[src/rtl/ula_8_bits_if.sv]
// Operand/result bundle for the 8-bit ALU. The optional Z flag exists only
// when ULA_ZERO_FLAG_EN is defined.
interface ula_8_bits_if #(parameter int WIDTH = 8);
    logic             CIN;
    logic [WIDTH-1:0] A;
    logic [WIDTH-1:0] B;
    logic [2:0]       X;
    logic [WIDTH-1:0] S;
    logic             COUT;
`ifdef ULA_ZERO_FLAG_EN
    logic             Z;
`endif

    modport master (
        output CIN, A, B, X,
`ifdef ULA_ZERO_FLAG_EN
        input  Z,
`endif
        input  S, COUT
    );

    modport slave (
        input  CIN, A, B, X,
`ifdef ULA_ZERO_FLAG_EN
        output Z,
`endif
        output S, COUT
    );
endinterface

[src/rtl/ula_8_bits.sv]
// 8-bit ALU: ripple full-adder / full-subtractor chains plus AND/OR/NOT, one
// cycle latency. Define ULA_ZERO_FLAG_EN to add the registered zero flag Z.
module ula_8_bits #(
    parameter int WIDTH = 8
) (
    input  logic        CLK,
    input  logic        RST,
    ula_8_bits_if.slave bus
);

    typedef enum logic [2:0] {
        OP_ADD = 3'b000,
        OP_SUB = 3'b001,
        OP_AND = 3'b010,
        OP_OR  = 3'b011,
        OP_NOT = 3'b100
    } op_e;

    logic [WIDTH:0]   carry;
    logic [WIDTH:0]   borrow;
    logic [WIDTH-1:0] sum;
    logic [WIDTH-1:0] diff;

    logic [WIDTH-1:0] s_d, s_q;
    logic             cout_d, cout_q;

    // CIN doubles as carry-in for the adder and borrow-in for the subtractor.
    assign carry[0]  = bus.CIN;
    assign borrow[0] = bus.CIN;

    for (genvar i = 0; i < WIDTH; i++) begin : g_ripple
        assign sum[i]      = bus.A[i] ^ bus.B[i] ^ carry[i];
        assign carry[i+1]  = (bus.A[i] & bus.B[i]) | (carry[i] & (bus.A[i] ^ bus.B[i]));
        assign diff[i]     = bus.A[i] ^ bus.B[i] ^ borrow[i];
        assign borrow[i+1] = (~bus.A[i] & bus.B[i]) | (~(bus.A[i] ^ bus.B[i]) & borrow[i]);
    end

    always_comb begin
        // NOTE: defaults first so no path through the case leaves a latch.
        s_d    = '0;
        cout_d = 1'b0;
        case (op_e'(bus.X))
            OP_ADD: begin
                s_d    = sum;
                cout_d = carry[WIDTH];
            end
            OP_SUB: begin
                s_d    = diff;
                cout_d = borrow[WIDTH];
            end
            OP_AND:  s_d = bus.A & bus.B;
            OP_OR:   s_d = bus.A | bus.B;
            OP_NOT:  s_d = ~bus.A;
            default: s_d = '0;
        endcase
    end

    // NOTE: state registers use non-blocking assignments so every flop samples
    // pre-edge values regardless of process ordering.
    always_ff @(posedge CLK or posedge RST) begin
        if (RST) begin
            s_q    <= '0;
            cout_q <= 1'b0;
        end else begin
            s_q    <= s_d;
            cout_q <= cout_d;
        end
    end

    assign bus.S    = s_q;
    assign bus.COUT = cout_q;

`ifdef ULA_ZERO_FLAG_EN
    logic z_q;

    // Z tracks the reset value of S, so it comes out of reset set.
    always_ff @(posedge CLK or posedge RST) begin
        if (RST) z_q <= 1'b1;
        else     z_q <= (s_d == '0);
    end

    assign bus.Z = z_q;
`endif

endmodule

[src/flat_wrapper.sv]
// flat-port wrapper written by rule: the top's interface ports become plain ports
module ula_8_bits_flat 
#(
    parameter int WIDTH = 8
)
  (CLK, RST, bus_CIN, bus_A, bus_B, bus_X, bus_S, bus_COUT);
  ula_8_bits_if #(.WIDTH(WIDTH)) bus_i ();
  input  logic CLK;
  input  logic RST;
  input wire logic [$bits(bus_i.CIN)-1:0] bus_CIN;
  input wire logic [$bits(bus_i.A)-1:0] bus_A;
  input wire logic [$bits(bus_i.B)-1:0] bus_B;
  input wire logic [$bits(bus_i.X)-1:0] bus_X;
  output wire logic [$bits(bus_i.S)-1:0] bus_S;
  output wire logic [$bits(bus_i.COUT)-1:0] bus_COUT;
  assign bus_i.CIN = bus_CIN;
  assign bus_i.A = bus_A;
  assign bus_i.B = bus_B;
  assign bus_i.X = bus_X;
  assign bus_S = bus_i.S;
  assign bus_COUT = bus_i.COUT;
  ula_8_bits #(.WIDTH(WIDTH)) u_core (.CLK(CLK), .RST(RST), .bus(bus_i));
endmodule
[config.mk]
export PLATFORM = ihp-sg13g2
export DESIGN_NAME = ula_8_bits_flat
export DESIGN_NICKNAME = d
export VERILOG_FILES = /design/src/rtl/ula_8_bits_if.sv /design/src/rtl/ula_8_bits.sv /design/src/flat_wrapper.sv
export SDC_FILE = /design/constraint.sdc
export NUM_CORES = 1
export LEC_CHECK = 0
export ABC_AREA = 1
export BUFFER_PORTS_ARGS = -buffer_cell sg13g2_buf_2
export CAP_MARGIN = 20
export CORE_AREA = 22 22 85 88
export DETAILED_ROUTE_END_ITERATION = 16
export DIE_AREA = 0 0 107 110
export PLACE_DENSITY = 0.69
export SETUP_SLACK_MARGIN = 0.1
export SLEW_MARGIN = 20
export SYNTH_ARGS = -nofsm -noshare
export SYNTH_HDL_FRONTEND = slang
export SYNTH_SLANG_ARGS = --single-unit
export TNS_END_PERCENT = 20
[constraint.sdc]
create_clock -name CLK -period 1.5 [get_ports CLK]
set_clock_uncertainty 0.1 [all_clocks]
set_input_delay 0.3 -clock CLK [delete_from_list [all_inputs] [get_ports CLK]]
set_output_delay 0.3 -clock CLK [all_outputs]
set_load 0.1 [all_outputs]
; Word-level counts from Yosys, hierarchy flattened
; Cells that the tools add are included.
; Widths: inputs -> output; s select.
[op_classes]
n_eq_ne = 4
muxes = 2
bitwise_logic = 90
reduce_logical = 1
[ops]
columns = cell, count
row1 = $pmux 8 s5, 1
row2 = $and 1x1->1, 32
row3 = $xor 1x1->1, 23
row4 = $not 1->1, 16
row5 = $or 1x1->1, 16
row6 = $and 8x8->8, 1
row7 = $not 8->8, 1
row8 = $or 8x8->8, 1
row9 = $eq 3x2->1 const B, 2
row10 = $eq 3x1->1 const B, 1
row11 = $eq 3x3->1 const B, 1
row12 = $logic_not 3->1, 1
row13 = $pmux 1 s2, 1
[word_totals]
regBits = 9
word_cells = 99

; Depth between registers and ports, before layout
; Gate-level depths: netlist of the first run.
[logic_depth]
word_depth = 19
mapped_depth = 14
depth_no_buf = 14

; Least setup slack after synthesis of the first run
; OpenSTA, ideal clock, no wires.
[synth_timing]
kind = input-to-reg
startpoint = in bus_B[0]
endpoint = reg u_core.s_q[7], in the netlist u_core.bus.S[7]
arrival_time_ns = 1.123
required_time_ns = 1.279
path_slack_ns = 0.156
cell_stages = 14
path_buffers = 0
path_cell_list = nand2_1 a21oi_2 nand2b_2 nand3_1 nand3b_1 nand3_1 nand3_1 nand3_1 nand2b_1 nand2b_1 nand2_1 nand2_1 nand3_1 nand2_1
[synth_via]
elab_chain_len = 18
word_cells_on_any_way = 35
classes_between = mux (1) / bitwise (34)
[synth_rtl]
columns = element, line_no
row1 = from (decl), flat_wrapper.sv:12  ; input wire logic [$bits(bus_i.B)-1:0] bus_B;
row2 = $xor 1x1->1, "ula_8_bits.sv:33, ula_8_bits.sv:35"
row3 = $not 1->1, ula_8_bits.sv:35  ; assign borrow[i+1] = (~bus.A[i] & bus.B[i]) | (~(bus.A[i] ^ bus.B[i]) & borrow[i]);
row4 = $and 1x1->1, ula_8_bits.sv:35
row5 = $or 1x1->1, ula_8_bits.sv:35
row6 = $and 1x1->1, ula_8_bits.sv:35
row7 = $or 1x1->1, ula_8_bits.sv:35
row8 = $and 1x1->1, ula_8_bits.sv:35
row9 = $or 1x1->1, ula_8_bits.sv:35
row10 = [3 not listed], -
row11 = $or 1x1->1, ula_8_bits.sv:35
row12 = $and 1x1->1, ula_8_bits.sv:35
row13 = $or 1x1->1, ula_8_bits.sv:35
row14 = $and 1x1->1, ula_8_bits.sv:35
row15 = $or 1x1->1, ula_8_bits.sv:35
row16 = $xor 1x1->1, ula_8_bits.sv:34  ; assign diff[i] = bus.A[i] ^ bus.B[i] ^ borrow[i];
row17 = $pmux 8 s5 (*), ula_8_bits.sv:42  ; case (op_e'(bus.X))
row18 = named net u_core.s_d[7], ula_8_bits.sv:24  ; logic [WIDTH-1:0] s_d, s_q;
row19 = to (signal assigned), ula_8_bits.sv:62  ; s_q <= '0;
row20 = to (signal assigned), ula_8_bits.sv:65  ; s_q <= s_d;
row21 = to (decl), ula_8_bits.sv:24
; The timed path passes the listed nets; every way through them passes the cells marked *.

; Worst setup path after layout of the first run
; Same ends and word-level chain as after synthesis.

==> metrics.md, run 1 <==
| Metric | Value |
|---|---|
| Largest net degree at the start of global routing | 9 |
| Router iterations before antenna repair | 4 |
| Gr usage total | 0.0480 |
| Slowest cell on crit path | xnor2_1 |
| Required time worst endpoint | 1440 ps |
| Endpoints failing setup | 0 |
| Routed Antenna Nets | 0 |
| I/O pin total | 31 |
| Synth top area share | 0.252 |
| Clk pin slew, worst setup/hold paths | 50 ps |
| Wire length per cell | 18.2 um |
| Via density per instance | 5.29 |
| Dpl cells | 212 |
| Worst-margin pin slew | 265 ps |
| TritonCTS Buffers | 3 |
| Well tap count | 0 |
| RSZ-0062 raised after global routing | true |
| Total nets after synthesis | 191 |
| Fill cells | 243 |
| Ys Warns | 1 |
| Most used cell, CP | nand3_1 |
| CP endpoint kind | flop |
| Min cycle time layout | 1380 ps |
| Initial core utilization | 0.433 |
| DR iter-0 viols | 38 |
| Highest Clock Rate | 723 MHz |
| P per Cell Area | 321 nW/um^2 |
| Peak supply drop | 1.44 mV |
| Slew Limit Fails | 0 |
| Remaining DRCs | 0 |
| Vias in the first global route | 1,145 |
| Htree depth | 1 |
| DIE HEIGHT | 110 um |
| Final critical-path share of the clock period | 0.923 |
| DR vias | 1,200 |
| I/O Buffers | 30 |
| Root buffer cell | buf_2 |
| Netlist cell types | 22 |
| Die X | 107 um |
| Fin nets | 250 |
| Antenna Cells | 0 |
| Register area share after synthesis | 0.252 |
| Status | finished clean |
| P_leak | 118 nW |
| CP startpoint kind | input port |
| Area leader, netlist | dfrbpq_1 |
| Layout area overhead | 33.9% |
| Setup CP Type | in -> reg |
| Max-fanout violation count | 0 |
| Mean post-synth cell area | 10.3 sq um |
| Critical-path cell list | buf_16, xnor2_1, nand2_2, nand3_1, nand3_1, nand3_1, nand3_1, nand3_1, nand3_1, nand3_1, nand2_1, nand2_1, nand3_1, nand2_1 |
| Share of layout cells above drive strength 1 | 0.185 |
| WP data arrival | 1320 ps |
| Max-slew headroom | 0.894 |
| TritonCTS clock tree | built |
| Max FO, Critical Path | 4 |
| Setup TNS | 0 ps |
| Global route overflow | 0 |
| Clock Tree Buf Depth | 2 |
| Top post-synthesis cells by area | dfrbpq_1, nand2_1, nand3_1 |
| Syn Inst Count | 169 |
| Most frequent cells in the layout | inv_1, buf_2, nand2_1, nor2_1, buf_1 |
| Core box area | 4040 sq um |
| Total power | 0.752 mW |
| Final HPWL DP | 3370 um |
| Worst Hold Class | in -> reg |
| CP max stage delay | 110 ps |
| Yosys reg bits | 9 |
| Initial antenna violation count | 0 |
| Post-Synthesis Cell Area | 1750 sq um |
| Max-capacitance violation count | 0 |
| # clock sinks | 9 |
| Die area | 11,800 sq um |
| Placer congestion estimate | 0.492 |
| # rows | 17 |
| Final wirelength | 4140 um |
| First-pass GRT wire length | 6530 um |
| Top_reg_cell synth | dfrbpq_1 |
| Hold Fails Final Rpt | 0 |
| Non-filler instance count after layout | 227 |
## logic make-up after synthesis
logic type             count (synthesis)  synth area share
buffers and inverters                 32             0.103
AO/OA/AOI/OAI                         26             0.148
flip-flops                             9             0.252
AND/OR/NAND/NOR                       97             0.455
XOR/XNOR                               5            0.0415
## per-stage QoR
stage	utilization	hold WS [ps]	setup slack [ps]	area (sq um)
2_1_floorplan	-	376	156	1750
5_1_grt	0.580	289	-48.3	2340
3_3_place_gp	0.527	459	-58.1	2130
6_report	0.580	277	116	2340
4_1_cts	0.559	299	93.9	2260
3_5_place_dp	0.527	460	-115	2130
## cell type report
| class | instances | area [sq um] | share of cell area |
|---|---|---|---|
| inverter | 31 | 176 | 0.0751 |
| clock inverter | 1 | 5.44 | 0.00232 |
| sequential | 9 | 441 | 0.188 |
| timing repair buffer | 55 | 557 | 0.238 |
| clock buffer | 3 | 27.2 | 0.0116 |
| multi-input combinational | 128 | 1140 | 0.485 |
## sequential cells by signal (all words and copies together) (netlist names)
register and flops:
u_core.bus.S 8, u_core.bus.COUT 1
## cell usage after synthesis, types with 2 or more instances
| cell type | number |
|---|---|
| a21oi_1 | 5 |
| a22oi_1 | 8 |
| and2_1 | 2 |
| dfrbpq_1 | 9 |
| inv_1 | 30 |
| nand2_1 | 29 |
| nand2b_1 | 7 |
| nand3_1 | 22 |
| nand3b_1 | 2 |
| nor2_1 | 26 |
| nor2b_1 | 5 |
| o21ai_1 | 11 |
| xnor2_1 | 4 |
## per-layer routing
layer   GRT usage  routed length (um)  vias to the layer above
Metal1          -                   -                      659
Metal3     0.0694                1720                       30
Metal2      0.129                2270                      511
Metal5          0                   0                        -
Metal4          0                 148                        0
## final timing paths
path / slack [ps] / startpoint / cells past startpoint / to
setup / recovery: 120 / bus_B[0] / 14 / u_core.bus.S[7]$_DFF_PP0_
max in group asynchronous: 760 / RST / 3 / u_core.bus.COUT$_DFF_PP0_
hold / removal: 280 / bus_CIN / 4 / u_core.bus.S[0]$_DFF_PP0_
min in group asynchronous: 300 / RST / 2 / u_core.bus.S[0]$_DFF_PP0_
## what timing repair did
| item | 4_1_cts | 5_1_grt |
|---|---|---|
| gates resized for setup | 2 | 7 |
| pin swaps | 4 | 5 |
| hold buffers | 0 | 0 |
| endpoints found under the setup margin | 1 | 5 |
| setup buffers | 11 | 0 |
## critical path: cells and delay by family
family                 cells  cell delay [ps]
buffers and inverters      1               60
XOR/XNOR                   1              110
AND/OR/NAND/NOR           12              830
## power breakdown
part	internal, mW	total, mW	switching, mW
Sequential	0.353	0.356	0.00335
Combinational	0.108	0.307	0.199
Clock	0.0416	0.0889	0.0472
Note: power is estimated with default switching activity, not from simulation.
==> run 2, diff against run 1 <==
--- a/config.mk
+++ b/config.mk
@@ -5,13 +5,12 @@
 export SDC_FILE = /design/constraint.sdc
 export NUM_CORES = 1
 export LEC_CHECK = 0
-export ABC_AREA = 1
 export BUFFER_PORTS_ARGS = -buffer_cell sg13g2_buf_2
 export CAP_MARGIN = 20
-export CORE_AREA = 22 22 85 88
+export CORE_MARGIN = 22
+export CORE_UTILIZATION = 59
 export DETAILED_ROUTE_END_ITERATION = 16
-export DIE_AREA = 0 0 107 110
-export PLACE_DENSITY = 0.69
+export PLACE_DENSITY = 0.83
 export SETUP_SLACK_MARGIN = 0.1
 export SLEW_MARGIN = 20
 export SYNTH_ARGS = -nofsm -noshare
==> run 2 against run 1 <==
Against the previous run:
- the run now ends with negative setup slack unresolved
- die area grew 5.2%
- sequential share of layout area down 7.4 points
- critical path depth is 2 lower
- power increased by 28%
- area after synthesis is 53% higher
- critical endpoint unchanged
- worst hold slack better by 14 ps
- count of clock-buffer cells in the layout unchanged
==> metrics.md, run 2 <==
| Metric | Value |
|---|---|
| Status | finished, violations left |
| Failing checks | negative setup slack |
| Routed Antenna Nets | 0 |
| First-pass GRT wire length | 13,400 um |
| CP max stage delay | 230 ps |
| WP data arrival | 1830 ps |
| Layout area overhead | 44.7% |
| DIE HEIGHT | 111 um |
| # rows | 17 |
| Remaining DRCs | 0 |
| Most common cell after layout, fill and taps aside | buf_1 |
| Peak supply drop | 1.59 mV |
| Well tap count | 0 |
| Mean post-synth cell area | 10.9 sq um |
| Endpoints failing setup | 8 |
| Sw Ratio | 0.386 |
| I/O Buffers | 30 |
| I/O pin total | 31 |
| Final wirelength | 9210 um |
| RSZ-0062 raised after global routing | true |
| Die X | 111 um |
| Share of layout cells above drive strength 1 | 0.184 |
| Area leader, netlist | dfrbpq_1 |
| Fill cells | 154 |
| Global route overflow | 0 |
| Highest Clock Rate | 526 MHz |
| Switch Pwr | 0.373 mW |
| Synth top area share | 0.165 |
| Core box area | 4320 sq um |
| Worst path bufs/invs | 3 |
| Max reg flops | 8 |
| DR iter-0 viols | 287 |
| Design internal power | 0.592 mW |
| Clock Tree Buf Depth | 2 |
| Commonest cells post-synth | o21ai_1, a21oi_1, nor2_1, nand2_1, a22oi_1 |
| Fin nets | 392 |
| Hold path depth | 3 |
| CP startpoint kind | input port |
| Top_reg_cell synth | dfrbpq_1 |
| Top post-synthesis cells by area | dfrbpq_1, o21ai_1, a21oi_1 |
| Setup TNS | -1800 ps |
| DP Area | 3490 sq um |
| Max-fanout violation count | 0 |
| Initial core utilization | 0.618 |
| Endpoint, Worst Hold | u_core.bus.COUT$_DFF_PP0_ |
| Hold Fails Final Rpt | 0 |
| Largest net degree at the start of global routing | 9 |
| Final WS setup | -400 ps |
| Total power | 0.966 mW |
| Yosys reg bits | 9 |
| Root buffer cell | buf_2 |
| Htree depth | 1 |
| TritonCTS clock tree | built |
| Syn Inst Count | 244 |
| Max FO, Critical Path | 5 |
| Final HPWL DP | 6130 um |
| Xor/xnor share of the synthesized area | 0.0272 |
| CP endpoint kind | flop |
| Dpl cells | 351 |
| Antenna Cells | 0 |
| Fin area | 3860 sq um |
| Gate power share | 0.538 |
| Hold Crit Start | bus_A[7] |
| Via density per instance | 6.92 |
| TritonCTS Buffers | 3 |
| P_leak | 61.5 nW |
| P per Cell Area | 250 nW/um^2 |
| Slew Limit Fails | 0 |
| Router iterations before antenna repair | 5 |
| Min cycle time layout | 1900 ps |
| Final critical-path share of the clock period | 1.27 |
| Max-capacitance violation count | 0 |
| Simple-Gate Fraction of Synth Area | 0.381 |
| Clock Power Share | 0.092 |
| CP top delay family | simple AND/OR/NAND/NOR gates |
| Largest family of logic cells by synthesized area | simple AND/OR/NAND/NOR gates |
| Most frequent cells in the layout | buf_1, buf_2, o21ai_1, nor2_1, a21oi_1 |
| WP depth | 12 |
| Compound-Gate Fraction of Synth Area | 0.307 |
| Netlist cell types | 29 |
| Clk pin slew, worst setup/hold paths | 50 ps |
| Setup CP Type | in -> reg |
| # clock sinks | 9 |
| Slowest cell on crit path | or4_1 |
| Worst-margin pin slew | 246 ps |
| Most frequent cell after synthesis | o21ai_1 |
| Required time worst endpoint | 1430 ps |
| Gr usage total | 0.0942 |
| Sequential Area | 441 sq um |
| Critical-path cell list | buf_16, nand2_2, a221oi_1, buf_2, nor4_2, or4_1, buf_1, nand3_1, a21oi_1, a221oi_1, mux2_1, or4_1 |
| Worst Hold Class | in -> reg |
| Mux share of post-synthesis cell area | 0.0340 |
| Die area | 12,400 sq um |
| Vias in the first global route | 2,220 |
| Wire length per cell | 25.0 um |
| Post-Synthesis Cell Area | 2670 sq um |
| Initial antenna violation count | 0 |
| Total nets after synthesis | 266 |
| Max-slew headroom | 0.902 |
| Non-filler instance count after layout | 369 |
| Placer congestion estimate | 0.494 |
| Ys Warns | 1 |
| Area of the multi-input gates | 2070 sq um |
| DR vias | 2,554 |
| Register area share after synthesis | 0.165 |
| Seq pwr share | 0.370 |
-- run 2: cells by family after synthesis --
kind of cell / after synthesis
DFF: 9
buffers and inverters: 30
xor gates and xnor gates: 5
and+or+nand+nor: 112
muxes: 5
AOI/OAI and AO/OA: 83
-- run 2: per-layer routing --
metal / track usage / wire length, um / vias up
Metal5: 0 / 49 / -
Metal1: - / - / 1139
Metal2: 0.261 / 4060 / 1116
Metal4: 0.0137 / 1630 / 10
Metal3: 0.123 / 3470 / 289
-- run 2: layout make-up --
type                       count  area share
clock inverter                 1     0.00141
timing repair buffer         137       0.321
clock buffer                   3     0.00704
sequential                     9       0.114
inverter                      14      0.0211
multi-input combinational    205       0.535
-- run 2: power groups by stage --
stage,sequential (mW),clock [mW],combinational [mW]
final,0.358,0.0887,0.519
after global routing,0.359,0.0962,0.548
after CTS,0.358,0.0898,0.480
after detailed placement,0.363,0,0.442
after global placement,0.361,0,0.423
after floorplan,0.453,0,0.206
-- run 2: through the flow --
| step | hold WS [ps] | util | worst slack, ps |
|---|---|---|---|
| global route | 295 | 0.895 | -431 |
| detailed placement | 466 | 0.808 | -493 |
| CTS | 301 | 0.881 | -285 |
| global placement | 453 | 0.808 | -383 |
| floorplan | 348 | - | -382 |
| finish | 290 | 0.895 | -400 |
-- run 2: worst max-delay path by stage --
stage | slack (ps) | start | end
6_report | -400 | bus_CIN | u_core.bus.S[7]$_DFF_PP0_
5_1_grt | -430 | bus_A[1] | u_core.bus.COUT$_DFF_PP0_
4_1_cts | -280 | bus_B[0] | u_core.bus.S[7]$_DFF_PP0_
3_5_place_dp | -490 | bus_CIN | u_core.bus.S[7]$_DFF_PP0_
3_3_place_gp | -380 | bus_CIN | u_core.bus.S[7]$_DFF_PP0_
2_1_floorplan | -380 | bus_CIN | u_core.bus.S[7]$_DFF_PP0_
-- run 2: what timing repair did --
item	4_1_cts	5_1_grt
hold buffers	0	0
pin swaps	17	13
gates resized for setup	27	6
setup buffers	10	4
setup endpoints to repair	8	8
hold endpoints to repair	0	0
-- run 2: tightest hold or removal path, cell delays in order --
cell and delay (ps):
buf_2 80, a21oi_2 60, o21ai_1 60
==> run 3, diff against run 2 <==
--- a/config.mk
+++ b/config.mk
@@ -7,10 +7,12 @@
 export LEC_CHECK = 0
 export BUFFER_PORTS_ARGS = -buffer_cell sg13g2_buf_2
 export CAP_MARGIN = 20
+export CELL_PAD_IN_SITES_DETAIL_PLACEMENT = 2
+export CELL_PAD_IN_SITES_GLOBAL_PLACEMENT = 2
 export CORE_MARGIN = 22
-export CORE_UTILIZATION = 59
+export CORE_UTILIZATION = 33
 export DETAILED_ROUTE_END_ITERATION = 16
-export PLACE_DENSITY = 0.83
+export PLACE_DENSITY_LB_ADDON = 0.1
 export SETUP_SLACK_MARGIN = 0.1
 export SLEW_MARGIN = 20
 export SYNTH_ARGS = -nofsm -noshare
==> run 3 against run 2 <==
Against the previous run:
- the flow still finishes with violations (negative setup slack)
- critical path type unchanged
- die area up 45%
- via count down 10%
- design area shrank 1.3%
==> metrics.md, run 3 (synthesis results as in run 2) <==
| Metric | Value |
|---|---|
| RSZ-0062 raised after global routing | true |
| Clock Power Share | 0.129 |
| Share of layout cells above drive strength 1 | 0.165 |
| CP max stage delay | 260 ps |
| Final critical-path share of the clock period | 1.32 |
| Sw Ratio | 0.377 |
| Placer congestion estimate | 0.493 |
| Critical-path cell list | buf_16, nand2_2, a221oi_1, buf_2, a21oi_2, or4_1, o21ai_1, nand2_2, a221oi_1, buf_2, mux2_1, or4_1 |
| Highest Clock Rate | 505 MHz |
| Peak supply drop | 3.58 mV |
| TritonCTS clock tree | built |
| DIE HEIGHT | 134 um |
| Dpl cells | 350 |
| Max FO, Critical Path | 4 |
| P per Cell Area | 261 nW/um^2 |
| Final HPWL DP | 7270 um |
| Fill cells | 588 |
| Initial core utilization | 0.342 |
| Clock Tree Buf Depth | 2 |
| Slew Limit Fails | 0 |
| CP top delay family | simple AND/OR/NAND/NOR gates |
| Gr usage total | 0.0762 |
| Core box area | 7800 sq um |
| Switch Pwr | 0.376 mW |
| Status | finished, violations left |
| Routed Antenna Nets | 0 |
| WP data arrival | 1930 ps |
| Layout area overhead | 42.9% |
| Most common cell after layout, fill and taps aside | buf_1 |
| Worst Setup SP | bus_B[0] |
| I/O pin total | 31 |
| Via density per instance | 6.19 |
| Initial antenna violation count | 0 |
| Max-slew headroom | 0.913 |
| Wire length on Metal4 | 667 um |
| Largest net degree at the start of global routing | 9 |
| Die area | 17,900 sq um |
| Design internal power | 0.621 mW |
| Setup CP Type | in -> reg |
| Non-filler instance count after layout | 370 |
| DR vias | 2,289 |
| CP startpoint kind | input port |
| Gate power share | 0.512 |
| First-pass GRT wire length | 15,600 um |
| # clock sinks | 9 |
| Die X | 134 um |
| Worst path bufs/invs | 3 |
| Metal2 wire length | 5360 um |
| Vias in the first global route | 2,372 |
| Root buffer cell | buf_4 |
| Min cycle time layout | 1980 ps |
| Global route overflow | 0 |
| Seq pwr share | 0.360 |
| Setup TNS | -2280 ps |
| Failing checks | negative setup slack |
| Fin nets | 393 |
| Worst Hold Class | in -> async |
| Worst-margin pin slew | 218 ps |
| Well tap count | 0 |
| Metal3 wire length | 4170 um |
| Clk pin slew, worst setup/hold paths | 40 ps |
| Max reg flops | 8 |
| # rows | 23 |
| Wire length per cell | 27.6 um |
| CP endpoint kind | flop |
| Final WS setup | -480 ps |
| I/O Buffers | 30 |
| Total power | 0.997 mW |
| TritonCTS Buffers | 3 |
| Max-fanout violation count | 0 |
| P_leak | 256 nW |
| Final wirelength | 10,200 um |
| Antenna Cells | 0 |
| Endpoints failing setup | 8 |
| Remaining DRCs | 0 |
| Hold Fails Final Rpt | 0 |
| Most frequent cells in the layout | buf_1, buf_2, o21ai_1, nor2_1, a21oi_1 |
| Required time worst endpoint | 1450 ps |
| Htree depth | 1 |
| Max-capacitance violation count | 0 |
| CTS Hold Buffers Added | 0 |
| Slowest cell on crit path | or4_1 |
| DR iter-0 viols | 201 |
| Router iterations before antenna repair | 4 |
## run 3: cell count changes in the layout (fill, tap and decap cells not counted), sizes merged
cell and delta:
buf +1
## run 3: layout make-up
type | count | area, sq um | share of cell area
Multi-Input combinational cell | 205 | 2040 | 0.535
Timing Repair Buffer | 138 | 1200 | 0.315
Sequential cell | 9 | 441 | 0.116
Inverter | 14 | 81.6 | 0.0214
Clock buffer | 3 | 43.5 | 0.0114
Clock inverter | 1 | 5.44 | 0.00143
## run 3: worst paths after layout
kind,end,slack [ps],cells after the start
min,u_core.bus.S[7]$_DFF_PP0_,310,2
max in group asynchronous,u_core.bus.S[1]$_DFF_PP0_,800,3
min in group CLK,u_core.bus.S[2]$_DFF_PP0_,390,3
max,u_core.bus.S[7]$_DFF_PP0_,-480,12
## run 3: stage by stage
stage	util	hold WS [ps]	instance area, sq um	setup WS [ps]
2_1_floorplan	-	348	2700	-382
3_3_place_gp	0.447	489	3490	-428
3_5_place_dp	0.447	488	3490	-540
4_1_cts	0.479	313	3740	-316
5_1_grt	0.489	319	3820	-558
6_report	0.489	312	3820	-480
## run 3: what timing repair did
action                                  CTS  global route
endpoints found under the setup margin    8             9
pin swaps                                13             5
endpoints found under the hold margin     0             0
resized for setup                        14             6
setup buffers                            14             2
## run 3: power by group through the flow
stage | sequential, mW | clock (mW) | combinational, mW
2_1_floorplan | 0.453 | 0 | 0.206
3_3_place_gp | 0.361 | 0 | 0.440
3_5_place_dp | 0.362 | 0 | 0.457
4_1_cts | 0.359 | 0.131 | 0.482
5_1_grt | 0.360 | 0.138 | 0.553
6_report | 0.359 | 0.128 | 0.510
## run 3: per-layer routing
layer   part of all wire  track usage
Metal2              0.53        0.206
Metal5           0.00098            0
Metal4             0.065      0.00479
Metal3              0.41        0.108
